==> config.mk <==
export PLATFORM = ihp-sg13g2
export DESIGN_NAME = bcd_chain_counter_flat
export DESIGN_NICKNAME = d
export VERILOG_FILES = /design/src/rtl/bcd_chain_counter_pkg.sv /design/src/rtl/bcd_chain_counter_if.sv /design/src/rtl/bcd_chain_counter_digit_cell.sv /design/src/rtl/bcd_chain_counter.sv /design/src/flat_wrapper.sv
export SDC_FILE = /design/constraint.sdc
export NUM_CORES = 1
export LEC_CHECK = 0
export CORE_UTILIZATION = 55
export DETAILED_ROUTE_END_ITERATION = 16
export DONT_BUFFER_PORTS = 1
export GPL_TIMING_DRIVEN = 0
export PLACE_DENSITY = 0.69
export SKIP_CTS_REPAIR_TIMING = 1
export SLEW_MARGIN = 20
export SYNTH_ARGS = -nofsm -noshare
export SYNTH_HDL_FRONTEND = slang
export SYNTH_SLANG_ARGS = --single-unit
==> constraint.sdc <==
create_clock -name clk -period 1.65 [get_ports clk]
set_clock_uncertainty 0.2 [all_clocks]
set_input_delay 0.0825 -clock clk [delete_from_list [all_inputs] [get_ports clk]]
set_output_delay 0.0825 -clock clk [all_outputs]
set_load 0.005 [all_outputs]
==> src/rtl/bcd_chain_counter_pkg.sv <==
// Shared types and helpers for the BCD digit chain counter.
// Used by both the top level (bcd_chain_counter) and its per-digit cell.
package bcd_chain_pkg;

   typedef logic [3:0] bcd_digit_t;

   localparam bcd_digit_t BCD_MAX = 4'd9;

   // Saturate a digit against a limit.
   function automatic bcd_digit_t bcd_clamp(bcd_digit_t v, bcd_digit_t lim);
      return (v > lim) ? lim : v;
   endfunction

endpackage

==> src/rtl/bcd_chain_counter_if.sv <==
// Control and data bundle for one BCD chain counter.
// master drives the controls; slave is the counter side.
interface bcd_chain_counter_if #(parameter int DIGITS = 4);

   logic                  carry_in;
   logic                  down;
   logic                  clear;
   logic                  load;
   logic [DIGITS*4-1:0]   load_value;
   logic [DIGITS*4-1:0]   limit;
   logic [DIGITS*4-1:0]   value;
   logic                  carry_out;
   logic                  is_zero;

   modport master (
      output carry_in, down, clear, load, load_value, limit,
      input  value, carry_out, is_zero
   );

   modport slave (
      input  carry_in, down, clear, load, load_value, limit,
      output value, carry_out, is_zero
   );

endinterface

==> src/rtl/bcd_chain_counter_digit_cell.sv <==
// One BCD digit register with wrap/borrow terminal detection.
// Down counting is only built when BCD_CHAIN_DOWN_EN is defined.
module bcd_digit_cell
   import bcd_chain_pkg::*;
(
   input  logic       clk,
   input  logic       reset_n,
   input  logic       step,
   input  logic       down,
   input  logic       clear,
   input  logic       load,
   input  bcd_digit_t load_digit,
   input  bcd_digit_t lim,
   output bcd_digit_t value,
   output logic       terminal
);

   bcd_digit_t value_nxt;

`ifdef BCD_CHAIN_DOWN_EN
   // An out-of-range digit is non-zero, so it never borrows when counting down.
   assign terminal = down ? (value == 4'd0) : (value >= lim);
`else
   logic unused_down;
   assign unused_down = down;
   assign terminal    = (value >= lim);
`endif

   always_comb begin
      value_nxt = value;
      if (clear) begin
         value_nxt = '0;
      end else if (load) begin
         value_nxt = bcd_clamp(load_digit, lim);
      end else if (step) begin
`ifdef BCD_CHAIN_DOWN_EN
         if (down) begin
            value_nxt = (terminal || (value > lim)) ? lim : value - 4'd1;
         end else begin
            value_nxt = terminal ? 4'd0 : value + 4'd1;
         end
`else
         value_nxt = terminal ? 4'd0 : value + 4'd1;
`endif
      end
   end

   always_ff @(posedge clk or negedge reset_n) begin
      if (!reset_n) begin
         value <= '0;
      end else begin
         value <= value_nxt;
      end
   end

endmodule

==> src/rtl/bcd_chain_counter.sv <==
// Chain of DIGITS BCD digits with runtime per-digit limits, single-cycle ripple carry.
// Define BCD_CHAIN_DOWN_EN to build the down/borrow path.
module bcd_chain_counter
   import bcd_chain_pkg::*;
#(
   parameter int DIGITS = 4
) (
   input  logic               clk,
   input  logic               reset_n,
   bcd_chain_counter_if.slave bus
);

   logic [DIGITS:0]   step;
   logic [DIGITS-1:0] terminal;
   bcd_digit_t        lim       [DIGITS];
   bcd_digit_t        digit_val [DIGITS];

   // clear/load pre-empt counting, which also keeps carry_out low in that cycle.
   assign step[0] = bus.carry_in & ~bus.clear & ~bus.load;

   for (genvar i = 0; i < DIGITS; i++) begin : g_digit
      assign lim[i] = bcd_clamp(bus.limit[4*i +: 4], BCD_MAX);

      bcd_digit_cell u_cell (
         .clk        (clk),
         .reset_n    (reset_n),
         .step       (step[i]),
         .down       (bus.down),
         .clear      (bus.clear),
         .load       (bus.load),
         .load_digit (bus.load_value[4*i +: 4]),
         .lim        (lim[i]),
         .value      (digit_val[i]),
         .terminal   (terminal[i])
      );

      assign step[i+1]            = step[i] & terminal[i];
      assign bus.value[4*i +: 4]  = digit_val[i];
   end

   assign bus.carry_out = reset_n & step[DIGITS];
   assign bus.is_zero   = ~|bus.value;

endmodule

==> src/flat_wrapper.sv <==
// flat-port wrapper written by rule: the top's interface ports become plain ports
module bcd_chain_counter_flat import bcd_chain_pkg::*;
#(
   parameter int DIGITS = 4
)
  (clk, reset_n, bus_carry_in, bus_down, bus_clear, bus_load, bus_load_value, bus_limit, bus_value, bus_carry_out, bus_is_zero);
  bcd_chain_counter_if #(.DIGITS(DIGITS)) bus_i ();
  input  logic clk;
  input  logic reset_n;
  input wire logic [$bits(bus_i.carry_in)-1:0] bus_carry_in;
  input wire logic [$bits(bus_i.down)-1:0] bus_down;
  input wire logic [$bits(bus_i.clear)-1:0] bus_clear;
  input wire logic [$bits(bus_i.load)-1:0] bus_load;
  input wire logic [$bits(bus_i.load_value)-1:0] bus_load_value;
  input wire logic [$bits(bus_i.limit)-1:0] bus_limit;
  output wire logic [$bits(bus_i.value)-1:0] bus_value;
  output wire logic [$bits(bus_i.carry_out)-1:0] bus_carry_out;
  output wire logic [$bits(bus_i.is_zero)-1:0] bus_is_zero;
  assign bus_i.carry_in = bus_carry_in;
  assign bus_i.down = bus_down;
  assign bus_i.clear = bus_clear;
  assign bus_i.load = bus_load;
  assign bus_i.load_value = bus_load_value;
  assign bus_i.limit = bus_limit;
  assign bus_value = bus_i.value;
  assign bus_carry_out = bus_i.carry_out;
  assign bus_is_zero = bus_i.is_zero;
  bcd_chain_counter #(.DIGITS(DIGITS)) u_core (.clk(clk), .reset_n(reset_n), .bus(bus_i));
endmodule
* Word-level counts from Yosys, hierarchy flattened
Cells that the tools add are included.
** Cells by class
- Add/sub/neg operators :: 4
- Multiply operators :: 0
- Div/mod/pow operators :: 0
- Order comparisons :: 12
- Eq/ne operators :: 0
- Shift operators :: 0
- Multiplexer cells :: 24
- Bitwise logic cells :: 9
- Reduce and logical (&&, ||, !) cells :: 6
** Operators by type and width (number)
- $mux 4 :: 24
- $add 4x1->4 const B :: 4
- $ge 4x4->1 :: 4
- $gt 4x4->1 :: 4
- $gt 4x4->1 const B :: 4
- $reduce_or 16->1 :: 1
- $reduce_bool 3->1 :: 4
- $and 1x1->1 :: 7
- $not 1->1 :: 2
- $logic_not 1->1 :: 1
** Word-level totals
- Flip-flop bits (word level) :: 16
- Latch bits :: 0
- Memory bits (writable) :: 0
- Memory bits (read-only) :: 0
- Input port bits :: 38
- Logic and storage cells :: 59
- Memories kept :: 0

* Depth between registers and ports, before layout
Gate-level depths: netlist of the first run.
- Word-level depth :: 9
- Gate-level depth with buffers :: 9

* Hierarchy
Synthesis of the first run repeated with hierarchy kept, for this count alone.
** Second synthesis, totals
- Cell total of the unflattened synthesis :: 339
- Area, all modules :: 3964.0 um^2
** Modules (own cells, without submodules)
- bcd_digit_cell :: times used 4, cells each 77, area an instance 907.1 um^2, seq. area each 196.0 um^2
- bcd_chain_counter :: times used 1, cells each 31, area an instance 335.7 um^2, seq. area each 0.0 um^2

* Worst setup path after synthesis of the first run
No wires, ideal clock.
- Path type :: register to register
- From :: reg u_core.g_digit[1].u_cell.value[1]
- To :: reg u_core.g_digit[3].u_cell.value[0]
- Library setup time :: 0.122 ns
- Arrival :: 1.157 ns
- Required time :: 1.328 ns
- Setup slack :: 0.171 ns
- Cell stages (with the launch flop) :: 9
- Buffers on the path :: 1
- Period minus slack after synthesis :: 1.479 ns
- Cells stage by stage :: dfrbpq_1 -> nor2_1 -> a221oi_1 -> a22oi_1 -> or3_1 -> buf_4 -> nor2_2 -> mux2_1 -> a21oi_2
** On the way
- Longest elaborated chain between the ends :: 4
** RTL lines
- start: declaration :: RTL line bcd_chain_counter_digit_cell.sv:14 : output bcd_digit_t value,
- start signal: assignment :: RTL line bcd_chain_counter_digit_cell.sv:52 : value <= value_nxt;
- $ge 4x4->1 :: RTL line bcd_chain_counter_digit_cell.sv:26 : assign terminal = (value >= lim);
- $and 1x1->1 (2 in a row) :: RTL line bcd_chain_counter.sv:37 : assign step[i+1] = step[i] & terminal[i];
- $reduce_bool 3->1 (no source line)
- end signal: assignment :: RTL line bcd_chain_counter_digit_cell.sv:52
- end: declaration :: RTL line bcd_chain_counter_digit_cell.sv:14
No other way between the ends.
A chain may end at the register's enable or synchronous reset.

* Worst setup path after layout of the first run
- From :: reg u_core.g_digit[0].u_cell.value[2]
- To :: reg u_core.g_digit[2].u_cell.value[0]
** On the way
- Longest elaborated chain between the ends :: 4
** RTL lines (RTL line)
- start: declaration :: bcd_chain_counter_digit_cell.sv:14
- start signal: assignment :: bcd_chain_counter_digit_cell.sv:52
- $ge 4x4->1 :: bcd_chain_counter_digit_cell.sv:26
- $and 1x1->1 (2 in a row) :: bcd_chain_counter.sv:37
- $reduce_bool 3->1 (no source line)
- end signal: assignment :: bcd_chain_counter_digit_cell.sv:52
- end: declaration :: bcd_chain_counter_digit_cell.sv:14
No other way between the ends.

==> results.txt, run 1 <==
The tools report the number of DRC violations after detailed routing as 0. The commonest cells after synthesis are sg13g2_o21ai_1, sg13g2_nor2_1, sg13g2_a21oi_1, sg13g2_nand2_1, sg13g2_inv_1. The tools report the final number of setup-violating endpoints as 0. The net count of the finished layout is 370.

Based on the critical path, the design can be clocked at up to 0.6431 GHz. Before CTS, the worst setup slack after placement is 0.01514 ns. The top register by number of flip-flops was u_core.g_digit.u_cell.value. The run gives 0.18 ns as the latest clock arrival within the worst-skew pair. Synthesis handed over a netlist of 286 instances. By area the synthesized netlist is led by sg13g2_dfrbpq_1, sg13g2_o21ai_1, sg13g2_a21oi_1, sg13g2_nor2_1, sg13g2_mux2_1.

The startpoint kind of the worst setup timing path is a flip-flop. The worst setup path is captured at a flip-flop. The total of warnings raised by yosys was 1. The via count of the first global-routing pass is 1882. The final standard cell area without fillers is 4079 µm², and the area of the mapped netlist is 3464 µm². The clock passes through at most 2 buffers.

The library cell used as clock root buffer is sg13g2_buf_4. Detail-routed via count per cell: 6.424. 0 antenna diodes ended up in the layout.

Wires add up to 7.890 mm. The first-pass GRT wire length came out at 11.69 mm. Summed over all instances, the cell type with the most area after synthesis is sg13g2_dfrbpq_1. The headroom to the max-slew limit came out at 0.8208.

The largest registers in the layout are u_core.g_digit.u_cell.value: 16 flops. After detailed placement, the total cell area comes to 3522 µm². The worst setup margin is 0.09503 ns. The floorplan step defined a die boundary enclosing 13080 µm².

Number of top-level design ports: 56. Path type of the worst setup path: flip-flop to flip-flop. The total number of placement rows came out at 20. For this design the static power due to leakage is 138.5 nW. The run gives 0.5820 as the starting density of the core. The tools report the max-fanout violation count as 1.

The height of the chip was 114.4 µm; the total number of tap cells was 0. For the pin with the worst max-slew slack, the measured transition is 0.4494 ns. The total area of sequential cells was 792.9 µm²; the initial antenna violation count was 0.

The logs give 0.2263 for the sequential fraction of the synthesis area and 0.4904 for the routability congestion estimate from global placement. Detailed placement ended at an HPWL of 5.942 mm. The logs give 5 for the number of clock buffers inserted by TritonCTS and 2120 for the via count.

The placeable core region was 5951 µm²; the clock slew at the register clock pins of the worst setup and hold paths was 0.04 ns. In this run the tool buffered the top-level ports with 0 buffer cells. In this run the worst path has a maximum fanout of 6. Each instance of the synthesized netlist takes up on average 12.11 µm². The overall track demand over capacity in global routing came out at 0.07690. The H-tree generated during clock tree synthesis spans 2 levels. The share of final-layout standard cells stronger than drive strength 1 came out at 0.1121.

The tools report the maximum number of pins on one net before global-route repair as 18. Once detail routing completed, the nets flagged for antenna violations numbered 0. TritonCTS built the clock tree. Across the run, the number of max-cap violations was 0. The tools report the max-slew violation count as 0. For the worst setup path, the data arrival time is 1.42 ns. Worst hold margin: -0.02441 ns.

The violation count after the first detailed-route iteration is 154, and the number of detailed-route iterations in the first pass is 4. The power per standard cell area was 266.0 nW/µm². The number of failing hold endpoints at the final stage is 2. Most common flop cell mapped by yosys: sg13g2_dfrbpq_1. The number of flip-flops in the largest register is 16.

Signed area change from the synthesized netlist to the final layout: 17.76%. The area share of the largest cell type after synthesis came out at 0.2263. The smallest clock period supported by the final layout is computed as 1.555 ns. The checks that failed: negative hold slack, max-fanout violations.

For the worst setup path, the data required time is 1.52 ns. The worst hold path belongs to the class input port to flip-flop. Dividing the detail-routed wire length by the instance count gives 23.91 µm.

The fraction of the cycle the final worst path needs was 0.9424. The flip-flop and latch count after synthesis is 16, and the total of fill cells in the finished design is 326. The multi-input gate area in the final layout is 2415 µm², and the die width is 114.4 µm. Global routing finished with a remaining overflow of 0. The flow ran to the end, but the final reports show violations. Among all cell types in the netlist, the one instantiated most often is sg13g2_o21ai_1. Share of the core filled with cells in the final layout: 0.6854. The worst IR drop on VDD is 2.318 mV, and the number of sinks driven by the clock tree is 16. The number of distinct library cells after synthesis was 36; the synthesized net count was 324.
==> worst max-delay path, cell delays in order, from the launching register on <==
cell and delay [ns]:
sg13g2_dfrbpq_2 0.24, sg13g2_inv_4 0.04, sg13g2_a221oi_1 0.18, sg13g2_o21ai_1 0.15
sg13g2_nor3_2 0.22, sg13g2_buf_1 0.12, sg13g2_nand3b_1 0.10, sg13g2_a21oi_1 0.10
sg13g2_a21o_1 0.09
==> cell type report <==
type	instances	share of cell area
multi-input combinational	239	0.5921
sequential	16	0.1944
timing repair buffer	39	0.1268
inverter	23	0.03514
buffer	8	0.03381
clock buffer	5	0.01779
==> cells by family after synthesis <==
logic type	after synthesis	synth area share
xor+xnor	2	0.008382
buf+inv	31	0.08015
flops	16	0.2263
compound gates	89	0.2629
simple gates	138	0.3699
mux	10	0.05239
==> metrics by stage <==
step / hold WS [ns] / TNS [ns] / std cells / total power, W
finish: -0.02441 / 0 / 330 / 0.001085
global route: -0.001102 / -0.04133 / 330 / 0.001140
CTS: -0.2018 / -0.06265 / 299 / 0.001027
detailed placement: -0.01199 / 0 / 294 / 0.0008288
global placement: -0.01127 / 0 / 286 / 0.0008212
floorplan: -0.02049 / 0 / 286 / 0.0007785
==> cell usage in the layout, fill, tap and decap left out, types with 2 or more instances in the layout <==
master and count:
sg13g2_nand2b_1 13, sg13g2_dfrbpq_1 11, sg13g2_or3_1 3, sg13g2_nor2_2 5, sg13g2_nor2b_1 13, sg13g2_nor4_1 5, sg13g2_or2_1 3, sg13g2_dlygate4sd3_1 23
sg13g2_buf_2 2, sg13g2_or4_1 2, sg13g2_a21oi_2 3, sg13g2_inv_1 19, sg13g2_buf_4 7, sg13g2_o21ai_1 37, sg13g2_nand3_1 6, sg13g2_a21oi_1 26
sg13g2_nor2_1 27, sg13g2_mux2_1 10, sg13g2_dfrbpq_2 5, sg13g2_nand2_1 21, sg13g2_nor3_2 4, sg13g2_nand4_1 5, sg13g2_a22oi_1 7, sg13g2_inv_4 3
sg13g2_xor2_1 2, sg13g2_buf_8 3, sg13g2_nor3_1 12, sg13g2_and4_1 3, sg13g2_a21o_1 7, sg13g2_a221oi_1 9, sg13g2_buf_1 16, sg13g2_nand3b_1 3
sg13g2_and2_1 9
==> final timing paths <==
check                                                              start                                       endpoint  slack, ns  depth (start not counted)
max                        u_core.g_digit[0].u_cell.value[2]$_DFFE_PN0P_  u_core.g_digit[2].u_cell.value[0]$_DFFE_PN0P_        0.1                          8
min                                                   bus_load_value[11]  u_core.g_digit[2].u_cell.value[2]$_DFFE_PN0P_      -0.02                          4
max reg2reg                u_core.g_digit[0].u_cell.value[2]$_DFFE_PN0P_  u_core.g_digit[2].u_cell.value[0]$_DFFE_PN0P_        0.1                          8
min reg2reg                u_core.g_digit[2].u_cell.value[3]$_DFFE_PN0P_  u_core.g_digit[2].u_cell.value[3]$_DFFE_PN0P_       0.19                          2
max in group asynchronous                                        reset_n  u_core.g_digit[0].u_cell.value[0]$_DFFE_PN0P_       0.64                          1
min in group asynchronous                                        reset_n  u_core.g_digit[3].u_cell.value[3]$_DFFE_PN0P_       0.58                          1
==> power breakdown <==
part           switching, W  internal [W]  total (W)
sequential        0.0000330      0.000559   0.000592
clock             0.0000883      0.000111   0.000199
combinational      0.000139      0.000155   0.000294
==> layer usage <==
metal,track usage,wire (µm),share of wire
Metal2,0.1901,4163,0.53
Metal3,0.1251,3534,0.45
Metal4,0,192,0.024
Metal5,0,0,0
(Power assumes the default switching activity.)
==> run 2, diff against run 1 <==
--- a/config.mk
+++ b/config.mk
@@ -16,2 +16,3 @@
 export SYNTH_HDL_FRONTEND = slang
+export SYNTH_HIERARCHICAL = 1
 export SYNTH_SLANG_ARGS = --single-unit
--- a/constraint.sdc
+++ b/constraint.sdc
@@ -4,2 +4,2 @@
 set_output_delay 0.0825 -clock clk [all_outputs]
-set_load 0.005 [all_outputs]
+set_load 0.02 [all_outputs]
==> run 2 against run 1 <==
The flow finishes with violations (negative hold slack, max-fanout violations, negative setup slack). Synthesized cell count is 19% higher. Total power is 18% higher. Non-clock buffer count is 32 higher. Register-to-register slack worse by 0.36 ns. First-iteration DRC count is 5.2% lower. Routed wire length is 26% higher. Combinational power is 31% higher. Worst hold slack worse by 0.19 ns. Largest power group unchanged.
==> results.txt, run 2 <==
The flow ran to the end, but the final reports show violations. The checks that failed: negative hold slack, max-fanout violations, negative setup slack. The most frequent cell after synthesis is sg13g2_inv_1. The tools report the starting density of the core as 0.5643. Summed over all cells, the static leakage comes to 159.0 nW. Wire segments on Metal4 add up to 452 µm in the final route.

After detailed routing, the wire length on Metal2 is 5.376 mm. The number of top-level design ports is 56, and the detail-routed via count per cell is 6.718. After synthesis the cells add up to 3964 µm².

Height of the chip: 119.9 µm. Setup repair after global routing could not meet its margin everywhere. In this run, distinct cell masters in the synthesized netlist total 24. The via count was 2808; the placeable core region was 7025 µm². The mean routed wirelength per cell was 23.85 µm; the number of nets in the final layout was 455. The tools report the share of power burned in combinational logic as 0.300.

The buffer depth of the longest clock path was 2. The run gives 2417 as the via count of the first global-routing pass. The sort of element at the end of the critical path is a flip-flop.

The most common cell after layout, fill and taps aside was sg13g2_buf_1. Biggest area consumer among synthesized cells: sg13g2_dfrbpq_1. For the number of antenna-violating nets in the routed design, the log shows 0. The fraction of the cycle the final worst path needs was 1.160; the number of clock buffers inserted by TritonCTS was 5. The most common flop cell mapped by yosys is sg13g2_dfrbpq_1. The run gives 4890 µm² as the final standard cell area without fillers. In this run the clock root is driven by a sg13g2_buf_4.

The logs give 0 for the initial antenna violation count and 0.19 ns for the latest clock arrival within the worst-skew pair. The share of final-layout standard cells stronger than drive strength 1 is 0.1483. For the headroom to the max-slew limit, the log shows 0.8156. Summed over all nets, the switching power comes to 0.0003847 W.

Fill cells in the final layout number 385. The clock group share of total power is 0.177, and the instance area after placement is 4061 µm². In this run, synthesis produced a sequential element count of 16. Yosys attributes the largest share of cell area to sg13g2_dfrbpq_1, sg13g2_a21oi_1, sg13g2_nand4_1, sg13g2_o21ai_1, sg13g2_inv_1.

The routability congestion estimate from global placement was 0.4879. The number of instances in the synthesized netlist is 339, and the shortest clock period the worst path allows after layout is 1.914 ns. The proportion of total power due to net switching works out to 0.3006. Setup violations remaining at the end of the flow were counted as 13. The worst IR drop on VDD was 3.594 mV; the die width was 119.9 µm.

Clock-pin slew was measured on the worst setup and hold paths at 0.04 ns. The overall track demand over capacity in global routing was 0.08398; the power per standard cell area was 261.7 nW/µm². The number of failing hold endpoints at the final stage is 12. Synthesized net count: 377. The setup path with the least slack is of type flip-flop to flip-flop. The worst setup margin was -0.2642 ns. The register with the most flip-flops in the layout has 16 of them. The first detailed-routing pass took 4 iterations. Once detailed placement completed, the half-perimeter wirelength came to 6.479 mm. The max-slew violation count was 0. The internal power of the cells totals 0.0008950 W. The detailed-route wire length is 9.968 mm, and the top fanout value on the critical path is 7. Before CTS, the worst setup slack after placement is -0.3273 ns. Detailed routing placed a total of 4.139 mm of wire on Metal3. For the share of power burned in registers, the log shows 0.523. The run gives 0 as the number of DRC violations after detailed routing. The area growth from synthesis to layout is 23.34%. The worst hold margin was -0.2098 ns. TritonCTS built the clock tree.

For this design, the sink count on the clock tree is 16. The H-tree was split into 2 levels. The first-pass GRT wire length is 14.29 mm. The run gives 0.1977 as the sequential fraction of the synthesis area. The logs give 1.78 ns for the arrival time at the worst endpoint and 34 for the maximum number of pins on one net before global-route repair. The number of maximum-capacitance constraint violations came out at 0. At the pin with the least slew margin, the transition time is 0.4624 ns. During placement, the flow inserted port buffers numbering 0. The max-fanout violation count was 2. Global routing finished with a remaining overflow of 0. At the worst endpoint, the required time is 1.51 ns. Sorting the synthesized cells by how often they occur yields sg13g2_inv_1, sg13g2_a21oi_1, sg13g2_nand4_1, sg13g2_o21ai_1, sg13g2_nand2_1. The design received a total of 0 well taps at floorplan. The worst min-delay path category is input port to flip-flop. Row generation in the floorplan step produced 22 rows. The area share of the largest cell type after synthesis works out to 0.1977. Top register by number of flip-flops: u_core/g_digit.u_cell/value. In this run the mean area of a mapped cell was 11.69 µm². The library cells used most frequently in the layout, excluding fill and tap cells, are sg13g2_buf_1, sg13g2_inv_1, sg13g2_a21oi_1, sg13g2_o21ai_1, sg13g2_nand4_1. Timing would allow up to 0.5224 GHz.

The total of warnings raised by yosys was 8. The worst setup path is launched from a flip-flop. The violation count after the first detailed-route iteration was 146. The largest registers in the layout are u_core/g_digit.u_cell/value: 16 flops. For the full die area, the log shows 14380 µm². Aggregate negative setup slack: -2.311 ns. For the total inserted antenna cells, the log shows 0.
[run 2: stage by stage]
| stage | total power, W | util | instances |
|---|---|---|---|
| floorplan | 0.0008884 | - | 339 |
| global placement | 0.0009504 | 0.5697 | 339 |
| detailed placement | 0.0009573 | 0.5780 | 347 |
| CTS | 0.001184 | 0.5914 | 355 |
| global route | 0.001351 | 0.6960 | 418 |
| finish | 0.001280 | 0.6960 | 418 |
[run 2: worst paths after layout]
check / start / endpoint / slack [ns] / cells after the start
worst min-delay path: bus_load / u_core/g_digit[1].u_cell/value[3]$_DFFE_PN0P_ / -0.21 / 1
worst max-delay path: u_core/g_digit[1].u_cell/value[1]$_DFFE_PN0P_ / u_core/g_digit[2].u_cell/value[2]$_DFFE_PN0P_ / -0.26 / 13
worst max register to register: u_core/g_digit[1].u_cell/value[1]$_DFFE_PN0P_ / u_core/g_digit[2].u_cell/value[2]$_DFFE_PN0P_ / -0.26 / 13
max in group asynchronous: reset_n / u_core/g_digit[3].u_cell/value[1]$_DFFE_PN0P_ / 0.63 / 1
min in group asynchronous: reset_n / u_core/g_digit[0].u_cell/value[2]$_DFFE_PN0P_ / 0.59 / 1
worst min register to register: u_core/g_digit[3].u_cell/value[0]$_DFFE_PN0P_ / u_core/g_digit[3].u_cell/value[0]$_DFFE_PN0P_ / 0.23 / 2
[run 2: final cells by class]
cell class | count | area, µm² | share of cell area
multi-input cells | 270 | 2778 | 0.5681
flip-flops and latches | 16 | 807.4 | 0.1651
repair buffers | 71 | 720.3 | 0.1473
inverters | 45 | 373.8 | 0.07644
plain buffers | 8 | 116.1 | 0.02375
clock buffers | 8 | 94.35 | 0.01929
[run 2: kinds of logic (layout without fill, tap and decap cells)]
family          count (synthesis)  after routing  synth area share
simple gates                  170            170            0.4202
compound gates                 92             92            0.2324
buf+inv                        53            132            0.1204
flops                          16             16            0.1977
xor+xnor                        8              8           0.02929
[run 2: worst max-delay path, cell delays in order, from the launching register on]
cell	delay, ns
sg13g2_dfrbpq_2	0.31
sg13g2_inv_16	0.05
sg13g2_o21ai_1	0.17
sg13g2_a22oi_1	0.21
sg13g2_nand2_2	0.06
sg13g2_buf_1	0.08
sg13g2_nand2_2	0.05
sg13g2_nor3_2	0.15
sg13g2_buf_1	0.11
sg13g2_buf_2	0.08
sg13g2_inv_2	0.05
sg13g2_nor3_1	0.10
sg13g2_nand4_1	0.10
sg13g2_nand3_1	0.05
[run 2: per-layer routing]
metal | global-route usage | share of wire
Metal5 | 0 | 0
Metal4 | 0 | 0.045
Metal3 | 0.1275 | 0.42
Metal2 | 0.2196 | 0.54
[run 2: power by group through the flow]
stage / combinational [W] / clock [W] / sequential, W
2_1_floorplan: 0.000239 / 0 / 0.000649
3_3_place_gp: 0.000278 / 0 / 0.000673
3_5_place_dp: 0.000284 / 0 / 0.000673
4_1_cts: 0.000286 / 0.000231 / 0.000667
5_1_grt: 0.000421 / 0.000255 / 0.000675
6_report: 0.000384 / 0.000227 / 0.000669
==> run 3, diff against run 2 <==
Settings changed: CTS_BUF_LIST set to sg13g2_buf_8.
==> run 3 against run 2 <==
The flow still finishes with violations (negative hold slack, max-fanout violations, negative setup slack). Total power is 7.6% higher. First-iteration DRC count is 6.8% higher. Global-route usage is 0.10 points lower.
==> results.txt, run 3 (synthesis gave the netlist of run 2 again) <==
The analysis attributes to net switching a power of 0.0003955 W. The tools report the final number of setup-violating endpoints as 13. Static timing analysis puts the maximum clock frequency at 0.5353 GHz. Share of power burned in combinational logic: 0.266.

The die width came out at 119.9 µm. The run gives 14 as the number of failing hold endpoints at the final stage. The root buffer cell chosen for the clock tree is sg13g2_buf_8. The top register by number of flip-flops was u_core/g_digit.u_cell/value. Setup repair after global routing could not meet its margin everywhere.

The share of the core filled with cells in the final layout is 0.6826. The worst hold path belongs to the class input port to flip-flop. The number of flip-flops in the largest register works out to 16.

The clock slew at the register clock pins of the worst setup and hold paths works out to 0.02 ns. For the placeable core region, the log shows 7025 µm². The height of the chip was 119.9 µm. For this design the ratio of total power to cell area is 287.1 nW/µm². Across the run, the number of max-cap violations was 0. Including well taps, the total number of placed cells is 347. The worst path in the final design needs a cycle of 1.868 ns, including I/O delays and setup.

For this block, the via count after detailed routing is 2778. The total overflow left after global routing is 0. The run finished, with violations left. OpenSTA, run right after detailed placement, puts the worst setup slack at -0.3273 ns.

The critical path is of the flip-flop to flip-flop type. The logs give 2 for the buffer depth of the longest clock path and -0.2180 ns for the worst setup margin. The number of top-level design ports was 56; the total of fill cells in the finished design was 392. The initial antenna violation count is 0. The count of buffers added on input and output ports is 0. TritonCTS built the clock tree. Number of nets in the final layout: 451. Once layout is complete, the cells apart from fillers number 414. The share of final-layout standard cells stronger than drive strength 1 was 0.1498. In the layout the commonest cells are sg13g2_buf_1, sg13g2_inv_1, sg13g2_a21oi_1, sg13g2_o21ai_1, sg13g2_nand4_1. The tools report the max-fanout violation count as 1.

In this run the cell area measured after placement is 4061 µm². For the maximum number of pins on one net before global-route repair, the log shows 34. The tools report the overall track demand over capacity in global routing as 0.08297.

The library cell used most frequently in the layout, excluding fill and tap cells, is sg13g2_buf_1. The logs give 0 for the number of DRC violations after detailed routing and 16 for the number of sinks driven by the clock tree. The logs give 0.4879 for the routability congestion estimate from global placement and 1.47 ns for the worst endpoint required time. The max-slew violation count was 0; the number of clock buffers inserted by TritonCTS was 5. In the final layout, the registers with the most flip-flops are u_core/g_digit.u_cell/value: 16 flops.

The internal power consumption is 0.0009811 W. STA classifies the critical path startpoint as a flip-flop. The repair_antennas step left the layout with diodes totalling 0.

The total number of tap cells is 0, and the signed area change from the synthesized netlist to the final layout is 20.96%. The mean routed wirelength per cell is 23.04 µm, and the arrival time at the worst endpoint is 1.68 ns. Of all nets on the critical path, the largest fanout is 7. The first global-routing pass estimated 14.26 mm of wire. The tools report the via count of the first global-routing pass as 2409. IR analysis of the VDD net gives a maximum drop of 3.702 mV.

The worst hold margin was -0.1953 ns; the static leakage power was 161.4 nW. The detailed-route wire length is 9.539 mm, and the level count of the clock H-tree is 2. STA classifies the critical path endpoint as a flip-flop.

The run gives 4795 µm² as the final standard cell area without fillers. The run gives 0.8167 as the headroom to the max-slew limit. The tools report the total number of placement rows as 22.

Clock latency on the worst-skew pair, taken at its later pin, is 0.14 ns. The logs give 6.479 mm for the half-perimeter wire length after placement and 5 for the number of detailed-route iterations in the first pass. The run gives 156 as the violation count after the first detailed-route iteration. The proportion of total power due to net switching was 0.2873. Actual transition at the worst max-transition pin: 0.4595 ns. The clock group share of total power was 0.248; the share of power burned in registers was 0.487. The floorplan step defined a die boundary enclosing 14380 µm². The fraction of the cycle the final worst path needs is 1.132, and the starting density of the core is 0.5643. Dividing the detail-routed via count by the number of cells gives 6.710.

The checks that failed: negative hold slack, max-fanout violations, negative setup slack. For the number of antenna-violating nets in the routed design, the log shows 0.
==> run 3: cell count changes in the layout (fill, tap and decap cells not counted) <==
cell / before / now
sg13g2_nor3_1: 14 / 13
sg13g2_inv_1: 36 / 39
sg13g2_buf_4: 14 / 8
sg13g2_nor3_2: 5 / 6
sg13g2_dlygate4sd3_1: 21 / 9
sg13g2_buf_8: 0 / 5
sg13g2_inv_4: 1 / 2
sg13g2_inv_2: 4 / 3
sg13g2_buf_1: 48 / 54
==> run 3: cell type report <==
| cell class | count | area (µm²) | share of cell area |
|---|---|---|---|
| Buffer | 8 | 116.1 | 0.02421 |
| Clock buffer | 5 | 117.9 | 0.02459 |
| Clock inverter | 3 | 16.33 | 0.003405 |
| Inverter | 45 | 377.4 | 0.07870 |
| Multi-Input combinational cell | 270 | 2785 | 0.5808 |
| Sequential cell | 16 | 807.4 | 0.1684 |
| Timing Repair Buffer | 67 | 575.2 | 0.1199 |
==> run 3: stage by stage <==
step	setup TNS (ns)	power, W	hold slack, ns
after CTS	-1.923	0.001300	-0.1884
after floorplan	-0.06387	0.0008884	-0.06175
after global placement	-2.244	0.0009504	-0.04107
after detailed placement	-2.027	0.0009573	-0.04104
after global routing	-3.171	0.001446	-0.1841
final	-1.823	0.001377	-0.1953
==> run 3: worst max-delay path, cell delays in order (launching register included) <==
cell and delay [ns]:
sg13g2_dfrbpq_2 0.31, sg13g2_inv_16 0.05, sg13g2_o21ai_1 0.16, sg13g2_a22oi_1 0.19, sg13g2_nand2_2 0.06, sg13g2_buf_1 0.08, sg13g2_nand2_2 0.05, sg13g2_nor3_2 0.16
sg13g2_buf_1 0.11, sg13g2_buf_2 0.09, sg13g2_inv_4 0.04, sg13g2_nor3_2 0.08, sg13g2_nand4_1 0.11, sg13g2_nand3_1 0.06
==> run 3: path summary, 6_finish.rpt <==
path | start | to | slack (ns) | cells after the start
worst max register to register | u_core/g_digit[1].u_cell/value[1]$_DFFE_PN0P_ | u_core/g_digit[2].u_cell/value[2]$_DFFE_PN0P_ | -0.22 | 13
max in group asynchronous | reset_n | u_core/g_digit[2].u_cell/value[2]$_DFFE_PN0P_ | 0.59 | 1
worst max-delay path | u_core/g_digit[1].u_cell/value[1]$_DFFE_PN0P_ | u_core/g_digit[2].u_cell/value[2]$_DFFE_PN0P_ | -0.22 | 13
worst min-delay path | bus_clear | u_core/g_digit[1].u_cell/value[3]$_DFFE_PN0P_ | -0.20 | 1
min in group asynchronous | reset_n | u_core/g_digit[0].u_cell/value[2]$_DFFE_PN0P_ | 0.64 | 1
worst min register to register | u_core/g_digit[3].u_cell/value[0]$_DFFE_PN0P_ | u_core/g_digit[3].u_cell/value[0]$_DFFE_PN0P_ | 0.24 | 2
==> run 3: power groups by stage <==
stage / combinational, W / clock (W) / sequential, W
6_report: 0.000366 / 0.000341 / 0.000670
5_1_grt: 0.000404 / 0.000364 / 0.000678
4_1_cts: 0.000286 / 0.000345 / 0.000669
3_5_place_dp: 0.000284 / 0 / 0.000673
3_3_place_gp: 0.000278 / 0 / 0.000673
2_1_floorplan: 0.000239 / 0 / 0.000649
==> run 3: metal layers <==
metal | vias up | routed length [µm] | track usage
Metal1 | 1395 | - | -
Metal2 | 1292 | 5182 | 0.2183
Metal3 | 89 | 3912 | 0.1249
Metal4 | 2 | 441 | 0
Metal5 | - | 3 | 0
